### src/rtl/id_issue_pkg.sv
// Shared CPU parameters for the decode/issue stage: widths, instruction
// field layout, opcode encodings and control-word bit positions.
package id_issue_pkg;

    localparam int WORD_DEF       = 32;
    localparam int OPCODE_LEN_DEF = 4;

    // Instruction layout: [31:28] major, [27:24] sub-op, [23:10] 14-bit
    // immediate/offset, [14:10] rs2, [9:5] rs1, [4:0] rs0 / rd.
    localparam int MAJ_LSB     = 28;
    localparam int SUB_LSB     = 24;
    localparam int IMM_LSB     = 10;
    localparam int IMM_W       = 14;
    localparam int REG_FIELD_W = 5;

    typedef enum logic [3:0] {
        MAJ_NOP    = 4'd0,
        MAJ_ALU    = 4'd1,  // rd = rs1 op rs2
        MAJ_ALUI   = 4'd2,  // rd = rs1 op IMM
        MAJ_LI     = 4'd3,  // rd = IMM
        MAJ_LOAD   = 4'd4,  // rd = mem[rs1 + OFFS]
        MAJ_STORE  = 4'd5,  // mem[rs1 + OFFS] = rs0
        MAJ_BRANCH = 4'd6   // if cmp(rs0, rs1) pc += OFFS
    } major_e;

    // ALU opcode used when the instruction carries no explicit sub-op
    // (address generation, load-immediate); CMP opcode when no compare.
    localparam int ALU_ADD  = 0;
    localparam int CMP_NONE = 0;

    // CTRL_EX bit offsets inside the 4-bit EX field.
    localparam int EX_USE_IMM = 0;  // operand B comes from IMM/OFFS
    localparam int EX_BRANCH  = 1;  // compare result steers the PC
    localparam int EX_ZERO_A  = 2;  // operand A forced to zero
    localparam int EX_ILLEGAL = 3;  // undefined major opcode

    // REG_WB source select and MEM command encodings.
    localparam logic [1:0] WB_NONE   = 2'b00;
    localparam logic [1:0] WB_ALU    = 2'b01;
    localparam logic [1:0] WB_MEM    = 2'b10;
    localparam logic [1:0] MEM_NONE  = 2'b00;
    localparam logic [1:0] MEM_LOAD  = 2'b01;
    localparam logic [1:0] MEM_STORE = 2'b10;

endpackage

### src/rtl/id_issue_decode.sv
// Combinational instruction decoder: opcodes, control word, immediate and
// offset, destination write-enable and source use-mask.
module id_decode
    import id_issue_pkg::*;
#(
    parameter int WORD       = WORD_DEF,
    parameter int OPCODE_LEN = OPCODE_LEN_DEF
) (
    input  logic [WORD-1:0]                       i_inst,
    output logic [OPCODE_LEN-1:0]                 o_alu_op,
    output logic [OPCODE_LEN-1:0]                 o_cmp_op,
    output logic [7:0]                            o_ctrl,
    output logic [WORD-1:0]                       o_imm,
    output logic [WORD-1:0]                       o_offs,
    output logic                                  o_rd_we,
    output logic [2:0]                            o_use,
    output logic [REG_FIELD_W-1:0]                o_rd,
    output logic [2:0][REG_FIELD_W-1:0]           o_rs
);

    logic [3:0]            w_major;
    logic [OPCODE_LEN-1:0] w_sub;
    logic [WORD-1:0]       w_field_ext;
    logic [1:0]            w_wb;
    logic [1:0]            w_mem;
    logic [3:0]            w_ex;

    assign w_major     = i_inst[MAJ_LSB +: 4];
    assign w_sub       = i_inst[SUB_LSB +: OPCODE_LEN];
    assign w_field_ext = {{(WORD-IMM_W){i_inst[IMM_LSB+IMM_W-1]}}, i_inst[IMM_LSB +: IMM_W]};

    assign o_rd    = i_inst[0 +: REG_FIELD_W];
    assign o_rs[0] = i_inst[0 +: REG_FIELD_W];
    assign o_rs[1] = i_inst[REG_FIELD_W +: REG_FIELD_W];
    assign o_rs[2] = i_inst[2*REG_FIELD_W +: REG_FIELD_W];

    assign o_ctrl  = {w_wb, w_mem, w_ex};
    assign o_rd_we = (w_wb != WB_NONE);

    // Major-opcode decode into control fields, constants and use-mask.
    always_comb begin
        // NOTE: every output gets a default before the case so no latch is inferred.
        o_alu_op = OPCODE_LEN'(ALU_ADD);
        o_cmp_op = OPCODE_LEN'(CMP_NONE);
        o_imm    = '0;
        o_offs   = '0;
        o_use    = 3'b000;
        w_wb     = WB_NONE;
        w_mem    = MEM_NONE;
        w_ex     = 4'b0000;
        case (w_major)
            MAJ_NOP: ;
            MAJ_ALU: begin
                o_alu_op = w_sub;
                w_wb     = WB_ALU;
                o_use    = 3'b110;
            end
            MAJ_ALUI: begin
                o_alu_op         = w_sub;
                o_imm            = w_field_ext;
                w_wb             = WB_ALU;
                w_ex[EX_USE_IMM] = 1'b1;
                o_use            = 3'b010;
            end
            MAJ_LI: begin
                o_imm            = w_field_ext;
                w_wb             = WB_ALU;
                w_ex[EX_USE_IMM] = 1'b1;
                w_ex[EX_ZERO_A]  = 1'b1;
            end
            MAJ_LOAD: begin
                o_offs           = w_field_ext;
                w_wb             = WB_MEM;
                w_mem            = MEM_LOAD;
                w_ex[EX_USE_IMM] = 1'b1;
                o_use            = 3'b010;
            end
            MAJ_STORE: begin
                o_offs           = w_field_ext;
                w_mem            = MEM_STORE;
                w_ex[EX_USE_IMM] = 1'b1;
                o_use            = 3'b011;
            end
            MAJ_BRANCH: begin
                o_cmp_op        = w_sub;
                o_offs          = w_field_ext;
                w_ex[EX_BRANCH] = 1'b1;
                o_use           = 3'b011;
            end
            default: w_ex[EX_ILLEGAL] = 1'b1;
        endcase
    end

endmodule

### src/rtl/id_issue.sv
// Decode/issue stage: register file with writeback bypass, per-register
// pending scoreboard, one-entry output register with valid/ready handshake,
// flush, and a saturating hazard-stall counter.
module id_issue
    import id_issue_pkg::*;
#(
    parameter int WORD       = WORD_DEF,
    parameter int REG_NUM    = 32,
    parameter int RD_PORTS   = 3,
    parameter int OPCODE_LEN = OPCODE_LEN_DEF
) (
    input  logic                       clk,
    input  logic                       rst,
    input  logic                       in_valid,
    output logic                       in_ready,
    input  logic [WORD-1:0]            inst,
    input  logic                       wb_en,
    input  logic [$clog2(REG_NUM)-1:0] wb_addr,
    input  logic [WORD-1:0]            wb_data,
    input  logic                       flush,
    output logic                       out_valid,
    input  logic                       out_ready,
    output logic [2*OPCODE_LEN-1:0]    out_opcode,
    output logic [7:0]                 out_ctrl,
    output logic [RD_PORTS*WORD-1:0]   out_src,
    output logic [2*WORD-1:0]          out_const,
    output logic [$clog2(REG_NUM)-1:0] out_rd,
    output logic                       out_rd_we,
    output logic [31:0]                stall_cnt
);

    localparam int REG_LOG = $clog2(REG_NUM);

    // Decoder outputs
    logic [OPCODE_LEN-1:0]         w_alu_op;
    logic [OPCODE_LEN-1:0]         w_cmp_op;
    logic [7:0]                    w_ctrl;
    logic [WORD-1:0]               w_imm;
    logic [WORD-1:0]               w_offs;
    logic                          w_rd_we;
    logic [2:0]                    w_use;
    logic [REG_FIELD_W-1:0]        w_dec_rd;
    logic [2:0][REG_FIELD_W-1:0]   w_dec_rs;

    // Read ports, hazard and handshake
    logic [REG_LOG-1:0]            w_rs [RD_PORTS];
    logic [RD_PORTS-1:0]           w_wb_hit;
    logic [RD_PORTS-1:0]           w_hz;
    logic [RD_PORTS*WORD-1:0]      w_src_flat;
    logic [REG_LOG-1:0]            w_rd;
    logic                          w_hazard;
    logic                          w_accept;
    logic [REG_NUM-1:0]            w_set;
    logic [REG_NUM-1:0]            w_clr;

    // State
    logic [WORD-1:0]               r_rf [REG_NUM];
    logic [REG_NUM-1:0]            r_pend;
    logic                          r_out_valid;
    logic [2*OPCODE_LEN-1:0]       r_out_opcode;
    logic [7:0]                    r_out_ctrl;
    logic [RD_PORTS*WORD-1:0]      r_out_src;
    logic [2*WORD-1:0]             r_out_const;
    logic [REG_LOG-1:0]            r_out_rd;
    logic                          r_out_rd_we;
    logic [31:0]                   r_stall_cnt;

    id_decode #(
        .WORD       (WORD),
        .OPCODE_LEN (OPCODE_LEN)
    ) u_decode (
        .i_inst   (inst),
        .o_alu_op (w_alu_op),
        .o_cmp_op (w_cmp_op),
        .o_ctrl   (w_ctrl),
        .o_imm    (w_imm),
        .o_offs   (w_offs),
        .o_rd_we  (w_rd_we),
        .o_use    (w_use),
        .o_rd     (w_dec_rd),
        .o_rs     (w_dec_rs)
    );

    assign w_rd = w_dec_rd[REG_LOG-1:0];

    // Per-port operand fetch with same-cycle writeback bypass; r0 is hardwired zero.
    for (genvar p = 0; p < RD_PORTS; p++) begin : g_rd
        assign w_rs[p]     = w_dec_rs[p][REG_LOG-1:0];
        assign w_wb_hit[p] = wb_en && (wb_addr == w_rs[p]) && (w_rs[p] != '0);
        assign w_src_flat[p*WORD +: WORD] = (w_rs[p] == '0) ? '0 :
                                            w_wb_hit[p]     ? wb_data :
                                                              r_rf[w_rs[p]];
        // A pending source stalls unless this cycle's writeback resolves it.
        assign w_hz[p] = w_use[p] && r_pend[w_rs[p]] && !w_wb_hit[p];
    end

    assign w_hazard = |w_hz;
    assign in_ready = (!r_out_valid || out_ready) && !w_hazard && !flush && !rst;
    assign w_accept = in_valid && in_ready;

    // Scoreboard set/clear masks; a set from this cycle's accept wins over any clear.
    always_comb begin
        w_set = '0;
        w_clr = '0;
        if (wb_en) begin
            w_clr[wb_addr] = 1'b1;
        end
        if (flush && r_out_valid && r_out_rd_we && (r_out_rd != '0)) begin
            w_clr[r_out_rd] = 1'b1;
        end
        if (w_accept && w_rd_we && (w_rd != '0)) begin
            w_set[w_rd] = 1'b1;
        end
    end

    // Pending-bit scoreboard update.
    always_ff @(posedge clk or posedge rst) begin
        // NOTE: sequential state uses non-blocking assignments so every flop samples pre-edge values.
        if (rst) begin
            r_pend <= '0;
        end else begin
            r_pend <= (r_pend & ~w_clr) | w_set;
        end
    end

    // Register file write port; writes to r0 are dropped.
    always_ff @(posedge clk or posedge rst) begin
        // NOTE: the register file is reset explicitly, so it maps to flops rather than a RAM macro.
        if (rst) begin
            for (int i = 0; i < REG_NUM; i++) begin
                r_rf[i] <= '0;
            end
        end else if (wb_en && (wb_addr != '0)) begin
            r_rf[wb_addr] <= wb_data;
        end
    end

    // Output register: load on accept, hold while stalled downstream, drop on consume or flush.
    always_ff @(posedge clk or posedge rst) begin
        if (rst) begin
            r_out_valid  <= 1'b0;
            r_out_opcode <= '0;
            r_out_ctrl   <= '0;
            r_out_src    <= '0;
            r_out_const  <= '0;
            r_out_rd     <= '0;
            r_out_rd_we  <= 1'b0;
        end else if (w_accept) begin
            r_out_valid  <= 1'b1;
            r_out_opcode <= {w_alu_op, w_cmp_op};
            r_out_ctrl   <= w_ctrl;
            r_out_src    <= w_src_flat;
            r_out_const  <= {w_imm, w_offs};
            r_out_rd     <= w_rd;
            r_out_rd_we  <= w_rd_we;
        end else if (flush || out_ready) begin
            r_out_valid  <= 1'b0;
        end
    end

    // Saturating count of cycles an offered instruction is blocked by a hazard.
    always_ff @(posedge clk or posedge rst) begin
        if (rst) begin
            r_stall_cnt <= '0;
        end else if (in_valid && w_hazard && (r_stall_cnt != 32'hFFFF_FFFF)) begin
            r_stall_cnt <= r_stall_cnt + 32'd1;
        end
    end

    assign out_valid  = r_out_valid;
    assign out_opcode = r_out_opcode;
    assign out_ctrl   = r_out_ctrl;
    assign out_src    = r_out_src;
    assign out_const  = r_out_const;
    assign out_rd     = r_out_rd;
    assign out_rd_we  = r_out_rd_we;
    assign stall_cnt  = r_stall_cnt;

endmodule

### config.mk
export PLATFORM = ihp-sg13g2
export DESIGN_NAME = id_issue
export DESIGN_NICKNAME = d
export VERILOG_FILES = /design/src/rtl/id_issue_pkg.sv /design/src/rtl/id_issue_decode.sv /design/src/rtl/id_issue.sv
export SDC_FILE = /design/constraint.sdc
export NUM_CORES = 2
export LEC_CHECK = 0
export CAP_MARGIN = 15
export CORE_ASPECT_RATIO = 0.9
export CORE_MARGIN = 30
export CORE_UTILIZATION = 55
export CTS_CLUSTER_SIZE = 5
export DETAILED_ROUTE_END_ITERATION = 8
export DONT_BUFFER_PORTS = 1
export GPL_ROUTABILITY_DRIVEN = 1
export GPL_TIMING_DRIVEN = 0
export PLACE_DENSITY = 0.73
export SLEW_MARGIN = 10
export SYNTH_ARGS = -nofsm -noshare
export SYNTH_HDL_FRONTEND = slang
export SYNTH_HIERARCHICAL = 1
export SYNTH_SLANG_ARGS = --single-unit
### constraint.sdc
create_clock -name clk -period 30.9 [get_ports clk]
set_input_delay 1.545 -clock clk [delete_from_list [all_inputs] [get_ports clk]]
set_output_delay 1.545 -clock clk [all_outputs]
set_load 0.05 [all_outputs]
; Yosys cells after proc, flatten, opt, wreduce, memory -nomap -nowiden
; Index checks and enable logic that the tools add are counted.
[totals]
regBits = 1271
latchBits = 0
mem_bits_rw = 0
mem_bits_ro = 0
in_bits = 75
output_inout_bits = 216
elab_cells = 176
memories = 0
[classes]
add_sub_neg = 1
multipliers = 0
div = 0
n_lt_le_gt_ge = 13
eq_ne = 10
n_shift = 0
mux = 46
n_bitwise = 8
n_reduce_logical = 57
[op_table]
columns = operator, n
row1 = 1024-bit bitwise mux, 1
row2 = 32-bit two-way mux, 18
row3 = 32-bit binary-select mux with 5-bit select, 3
row4 = 32-bit demux with 5-bit select, 1
row5 = 32-bit OR, 2
row6 = "32-bit by 1-bit adder with 32-bit output, second input constant", 1
row7 = 32-bit AND, 1
row8 = "32-bit inequality test, second input constant", 1
row9 = 32-bit inverter, 1
row10 = "5-bit by 6-bit less-than comparator with 1-bit output, second input constant", 5
row11 = 1-bit logical AND, 28
row12 = 5-bit nonzero test, 5
row13 = "6-bit greater-or-equal comparator, second input constant", 4
row14 = 5-bit inverter with 6-bit output, 4
row15 = 1-bit binary-select mux with 5-bit select, 3
row16 = 1-bit demux with 5-bit select, 3
row17 = 5-bit == test, 3
row18 = "5-bit by 1-bit greater-or-equal comparator with 1-bit output, second input constant", 3
row19 = 5-bit zero test, 3
row20 = "4-bit by 3-bit == test with 1-bit output, second input constant", 3
row21 = 1-bit two-way mux, 12
row22 = 3-bit one-hot mux with 3 select lines, 1
row23 = 3-bit OR reduction, 3
row24 = "4-bit by 2-bit == test with 1-bit output, second input constant", 2
row25 = other kinds (11), 24

; Logic depth before layout (Yosys ltp)
[depth]
ltp_word = 15
ltp_mapped = 15
mapped_depth_nobuf = 8

; Cells and area by module
; The synthesis kept the hierarchy.
[modules_own_cells]
columns = module, n_inst, cells_each, area_per_inst_um2
row1 = id_issue, 1, 6278, 141296.4
row2 = id_decode, 1, 141, 1226.5

; Worst setup path after synthesis
; Ideal clock, no wire load.
[synth_path]
path_type = in2out
startpoint = input port inst[11]
endpoint = output port in_ready
arrival_time_ps = 2897
required_ps = 29355
path_slack_ps = 26458
cell_stages = 10
cell_sequence = buf_1 -> buf_4 -> buf_8 -> mux4_1 -> mux4_1 -> mux2_1 -> a221oi_1 -> buf_4 -> buf_4 -> and2_1
[synth_between]
elab_chain_len = 10
word_cells_on_any_way = 14
cone_classes = eq/ne (1) / mux (2) / reduce/logical (11)
[synth_rtl]
columns = element, line_no
row1 = start: declaration, id_issue.sv:16  ; input logic [WORD-1:0] inst,
row2 = branches (longest 4 deep; another with 1-bit binary-select mux with 5-bit select), --
row3 = 1-bit logical AND *, id_issue.sv:94  ; assign w_hz[p] = w_use[p] && r_pend[w_rs[p]] && !w_wb_hit[p];
row4 = 3-bit OR reduction *, id_issue.sv:97  ; assign w_hazard = |w_hz;
row5 = 1-bit zero test *, id_issue.sv:98  ; assign in_ready = (!r_out_valid || out_ready) && !w_hazard && !flush && !rst;
row6 = 1-bit logical AND * (3 in series), id_issue.sv:98
row7 = end: declaration, id_issue.sv:15  ; output logic in_ready,
; Every way passes the cells marked *. The select of a mux whose other input is x is not followed.

; Worst setup path after layout
[layout_path]
startpoint = input port inst[11]
endpoint = register r_out_src[67] (netlist: out_src[67])
[layout_between]
elab_chain_len = 11
word_cells_on_any_way = 22
cone_classes = eq/ne (1) / mux (7) / bitwise (1) / reduce/logical (13)
[layout_rtl]
columns = element, line_no
row1 = branches (longest 11 deep; another with 1-bit binary-select mux with 5-bit select), --
row2 = end signal: assignment, id_issue.sv:152  ; r_out_src <= w_src_flat;
row3 = end: declaration, id_issue.sv:62  ; logic [RD_PORTS*WORD-1:0] r_out_src;
; Parallel ways; which one is timed is not known. The select of a mux whose other input is x is not followed.
; A chain may end at the register's enable or synchronous reset.

==> Implementation_results.wiki <==
{| class="wikitable"
! Metric !! Value
|-
| Hold buffers post-CTS || 0
|-
| CTS root buf || sg13g2_buf_16
|-
| Reg clk slew, reported paths || approximately 0.02 ns
|-
| Largest voltage drop on the vdd net || ~1.1 mV
|-
| Failing checks || max-fanout violations
|-
| Number of endpoints failing setup at the final stage || 0
|-
| Count of endpoints failing hold in the final timing report || 0
|-
| Cell type contributing the most total cell area after synthesis || sg13g2_dfrbpq_1
|-
| Top post-synthesis cells by area || sg13g2_dfrbpq_1 43%, sg13g2_mux4_1 21%, sg13g2_mux2_1 18%
|-
| Total leakage power || 7340 nW
|-
| Routed wire length || ~540000 um
|-
| Number of distinct standard cells referenced by the synthesized netlist || 35
|-
| Skew final || 0.0433 ns
|-
| Biggest cell delay along the critical path || 0.69 ns
|-
| Crit path top cell by count || sg13g2_buf_1
|-
| Placed cells || 7150
|-
| Portion of the clock cycle consumed by the worst path in the final layout || between 10% and 20%
|-
| Detailed-route DRC error count || 0
|-
| Combined area of the multi-input logic cells || 0.0667 sq mm
|-
| IO Port Bufs || 0
|-
| Pins over their fanout limit || 2
|-
| Overall die height || around 540 um
|-
| Pin count of the biggest net entering global routing || 17
|-
| Time the worst path needs with I/O delays and setup || 6.10 ns
|-
| Final Instance Count excl. Fillers || around 7500
|-
| Max Transition Viols Final || 0
|-
| Source-to-sink clock delay at the later pin of the worst-skew pair || ~0.47 ns
|-
| Router iterations before antenna repair || 9
|-
| Setup repair after global routing missed its margin || false
|-
| Relative slew slack || between 60 and 70%
|-
| Post-CTS Repair Setup Buffers || 0
|-
| Avg WL per Cell || a little over 70 um
|-
| CTS resizes || 0
|-
| Average cell area after synthesis || 22.2 sq um
|-
| Number of nets in the synthesized netlist || about 6500
|-
| Number of antenna violations at the first check in global routing || 8
|-
| Critical Path, Cell by Cell || buf_1 -> buf_4 -> buf_8 -> buf_1 -> buf_4 -> buf_1 -> buf_4 -> buf_1 -> buf_4 -> buf_1 -> buf_4 -> buf_1 -> mux4_1 -> a22oi_1 -> a21oi_1 -> mux2_1
|-
| Max Cap Viol || 0
|-
| Die W || just under 600 um
|-
| Wire length of the first global-routing pass || around 700000 um
|-
| Number of top-level pins || between 200 and 300
|-
| Total standard cell area after synthesis || 0.143 sq mm
|-
| Count of mapped cells out of synthesis || about 6400
|-
| Initial Util || roughly 55%
|-
| Fillers || 11264
|-
| Result of the run || finished, violations left
|-
| GRT Resource Usage Total || a little over a fifth
|-
| Detailed placer's ending HPWL || between 400000 and 500000 um
|-
| Standard-cell rows || ~130
|-
| Layout overhead on the synthesized area || 14.5%
|-
| Max Clock Freq || 0.164 GHz
|-
| CTS buffer count || roughly 330
|-
| Worst path slowest cell || sg13g2_buf_1
|-
| Leftover overflow at the end of global routing || 0
|-
| Number of global-route vias before repair || approximately 61000
|-
| Number of tap instances || 0
|-
| R2R Setup Slk || around 28 ns
|-
| PwrDens || around 37 mW/mm^2
|-
| DR iter-0 viols || 8776
|-
| Flip-flop and latch count after synthesis || between 1000 and 1500
|-
| Warnings, synthesis || 4
|-
| Count of H-tree levels built during CTS || 6
|-
| Most common cell after layout, fill and taps aside || sg13g2_buf_1
|-
| Critical path origin || inst[11]
|-
| TritonCTS clock tree || built
|-
| Area taken by flip-flops and latches || approximately 0.06 sq mm
|-
| Total number of vias || between 60000 and 70000
|-
| Area of the placeable core || roughly 0.26 sq mm
|-
| Vias per std cell || 8.83
|-
| Placer Congestion || around 0.63
|-
| Die Footprint || about 0.32 sq mm
|-
| Bufs on Longest Clock Path || 4
|-
| Worst R2R Path Depth || 14
|-
| Number of nets in the layout || about 7600
|-
| Number of nets still failing antenna checks after routing || 0
|-
| Critical path class || input port to register
|-
| Endpoint class of the critical path || register
|-
| Critical Path End || out_src[67]
|-
| Fin util || about 63%
|-
| Largest fanout of any net on the critical path || 8
|-
| Share of Yosys cell area claimed by the top area cell type || between 40% and 50%
|-
| Data arrival time of the critical path || ~6.4 ns
|-
| Reg-to-Reg End || out_const[2]
|-
| Worst-margin pin slew || about 0.96 ns
|-
| Path class of the lowest-slack min-delay path || register to register
|-
| Dominant register cell in the synthesized netlist || sg13g2_dfrbpq_1
|-
| Top library cells by usage in the layout, fill and taps aside || 2174 x sg13g2_buf_1, 1402 x sg13g2_mux2_1, 1239 x sg13g2_dfrbpq_1, 796 x sg13g2_mux4_1, 356 x sg13g2_buf_16
|-
| Element type at the critical path start || input port
|-
| Launching point of the worst reg2reg path || r_pend[2]
|-
| Fraction of layout instances using a drive strength above 1 || a little under 9%
|-
| Clock net sink count || about 1200
|-
| Fraction of the yosys area taken by sequential cells || 42.6%
|-
| Required time of the critical path || about 31 ns
|}
## per-stage QoR
| step | power [mW] | hold slack (ns) | setup slack, ns | cell area, sq um | setup TNS (ns) |
|---|---|---|---|---|---|
| 2_1_floorplan | 3.66 | 0.331 | 8.42 | 143000 | 0 |
| 3_3_place_gp | 4.00 | 0.362 | -0.679 | 143000 | -211.54 |
| 3_5_place_dp | 3.81 | 0.366 | 24.69 | 148000 | 0 |
| 4_1_cts | 6.02 | 0.374 | 25.14 | 163000 | 0 |
| 5_1_grt | 6.18 | 0.395 | 25.05 | 163000 | 0 |
| 6_report | 6.11 | 0.384 | 24.80 | 163000 | 0 |
## critical path, delay by kind of cell
kind / cells / cell delay, ns
AO/OA/AOI/OAI: 2 / 0.42
buffers and inverters: 12 / 3.88
multiplexers: 2 / 0.57
## registers in the layout, indices dropped and copies added, names as in the netlist
signal,cells
out_rd,5
out_valid,1
r_rf,992
out_ctrl,8
stall_cnt,32
r_pend,32
out_opcode,8
out_rd_we,1
out_src,96
out_const,64
## synthesized netlist by cell type, drive strengths merged, types with 4 or more instances
library cell and number:
xor2 27, nor4 16, or2 34, nand3 18
mux2 1402, mux4 796, o21ai 129, xnor2 16
and3 16, a21oi 147, buf 1747, nor2b 26
a21o 4, nand4 29, nor2 234, and4 4
dfrbpq 1239, a221oi 53, nand3b 34, and2 27
nand2b 97, a22oi 97, nand2 88, inv 83
nor3 44, or3 9
## how the worst min path moves through the flow
stage	endpoint	startpoint	cells after the start	slack [ns]
2_1_floorplan	r_pend[0]	r_pend[0]	2	0.33
3_3_place_gp	r_pend[0]	r_pend[0]	2	0.36
3_5_place_dp	r_pend[0]	r_pend[0]	2	0.37
4_1_cts	r_pend[0]	r_pend[0]	2	0.37
5_1_grt	r_pend[0]	r_pend[0]	2	0.40
6_report	r_pend[0]	r_pend[0]	2	0.38
## cells by family after synthesis
logic type | count (synthesis) | share of synthesized area (%)
xor+xnor | 43 | 0.438
mux | 2198 | 39.1
buf+inv | 1830 | 10.6
flops | 1239 | 42.6
compound gates | 430 | 3.07
simple gates | 679 | 4.18
## where the power goes
part | internal, mW | switching, mW
Clock | 1.58 | 0.664
Sequential | 2.58 | 0.163
Combinational | 0.542 | 0.573
## metal layers
layer | GRT usage [%] | vias to the layer above | wire [um]
Metal5 | 2.95 | - | 29300
Metal4 | 7.21 | 1439 | 84800
Metal3 | 34.2 | 6451 | 237000
Metal1 | - | 26581 | -
Metal2 | 39.9 | 31634 | 192000
## cell type report
cell class	instances	area share, %
timing repair buffer	731	3.25
antenna	1	0.00334
multi-input combinational	3350	40.9
clock buffer	337	9.37
inverter	83	0.278
clock inverter	1	0.00334
sequential	1239	37.2
buffer	1747	8.97
(Power assumes the default switching activity.)
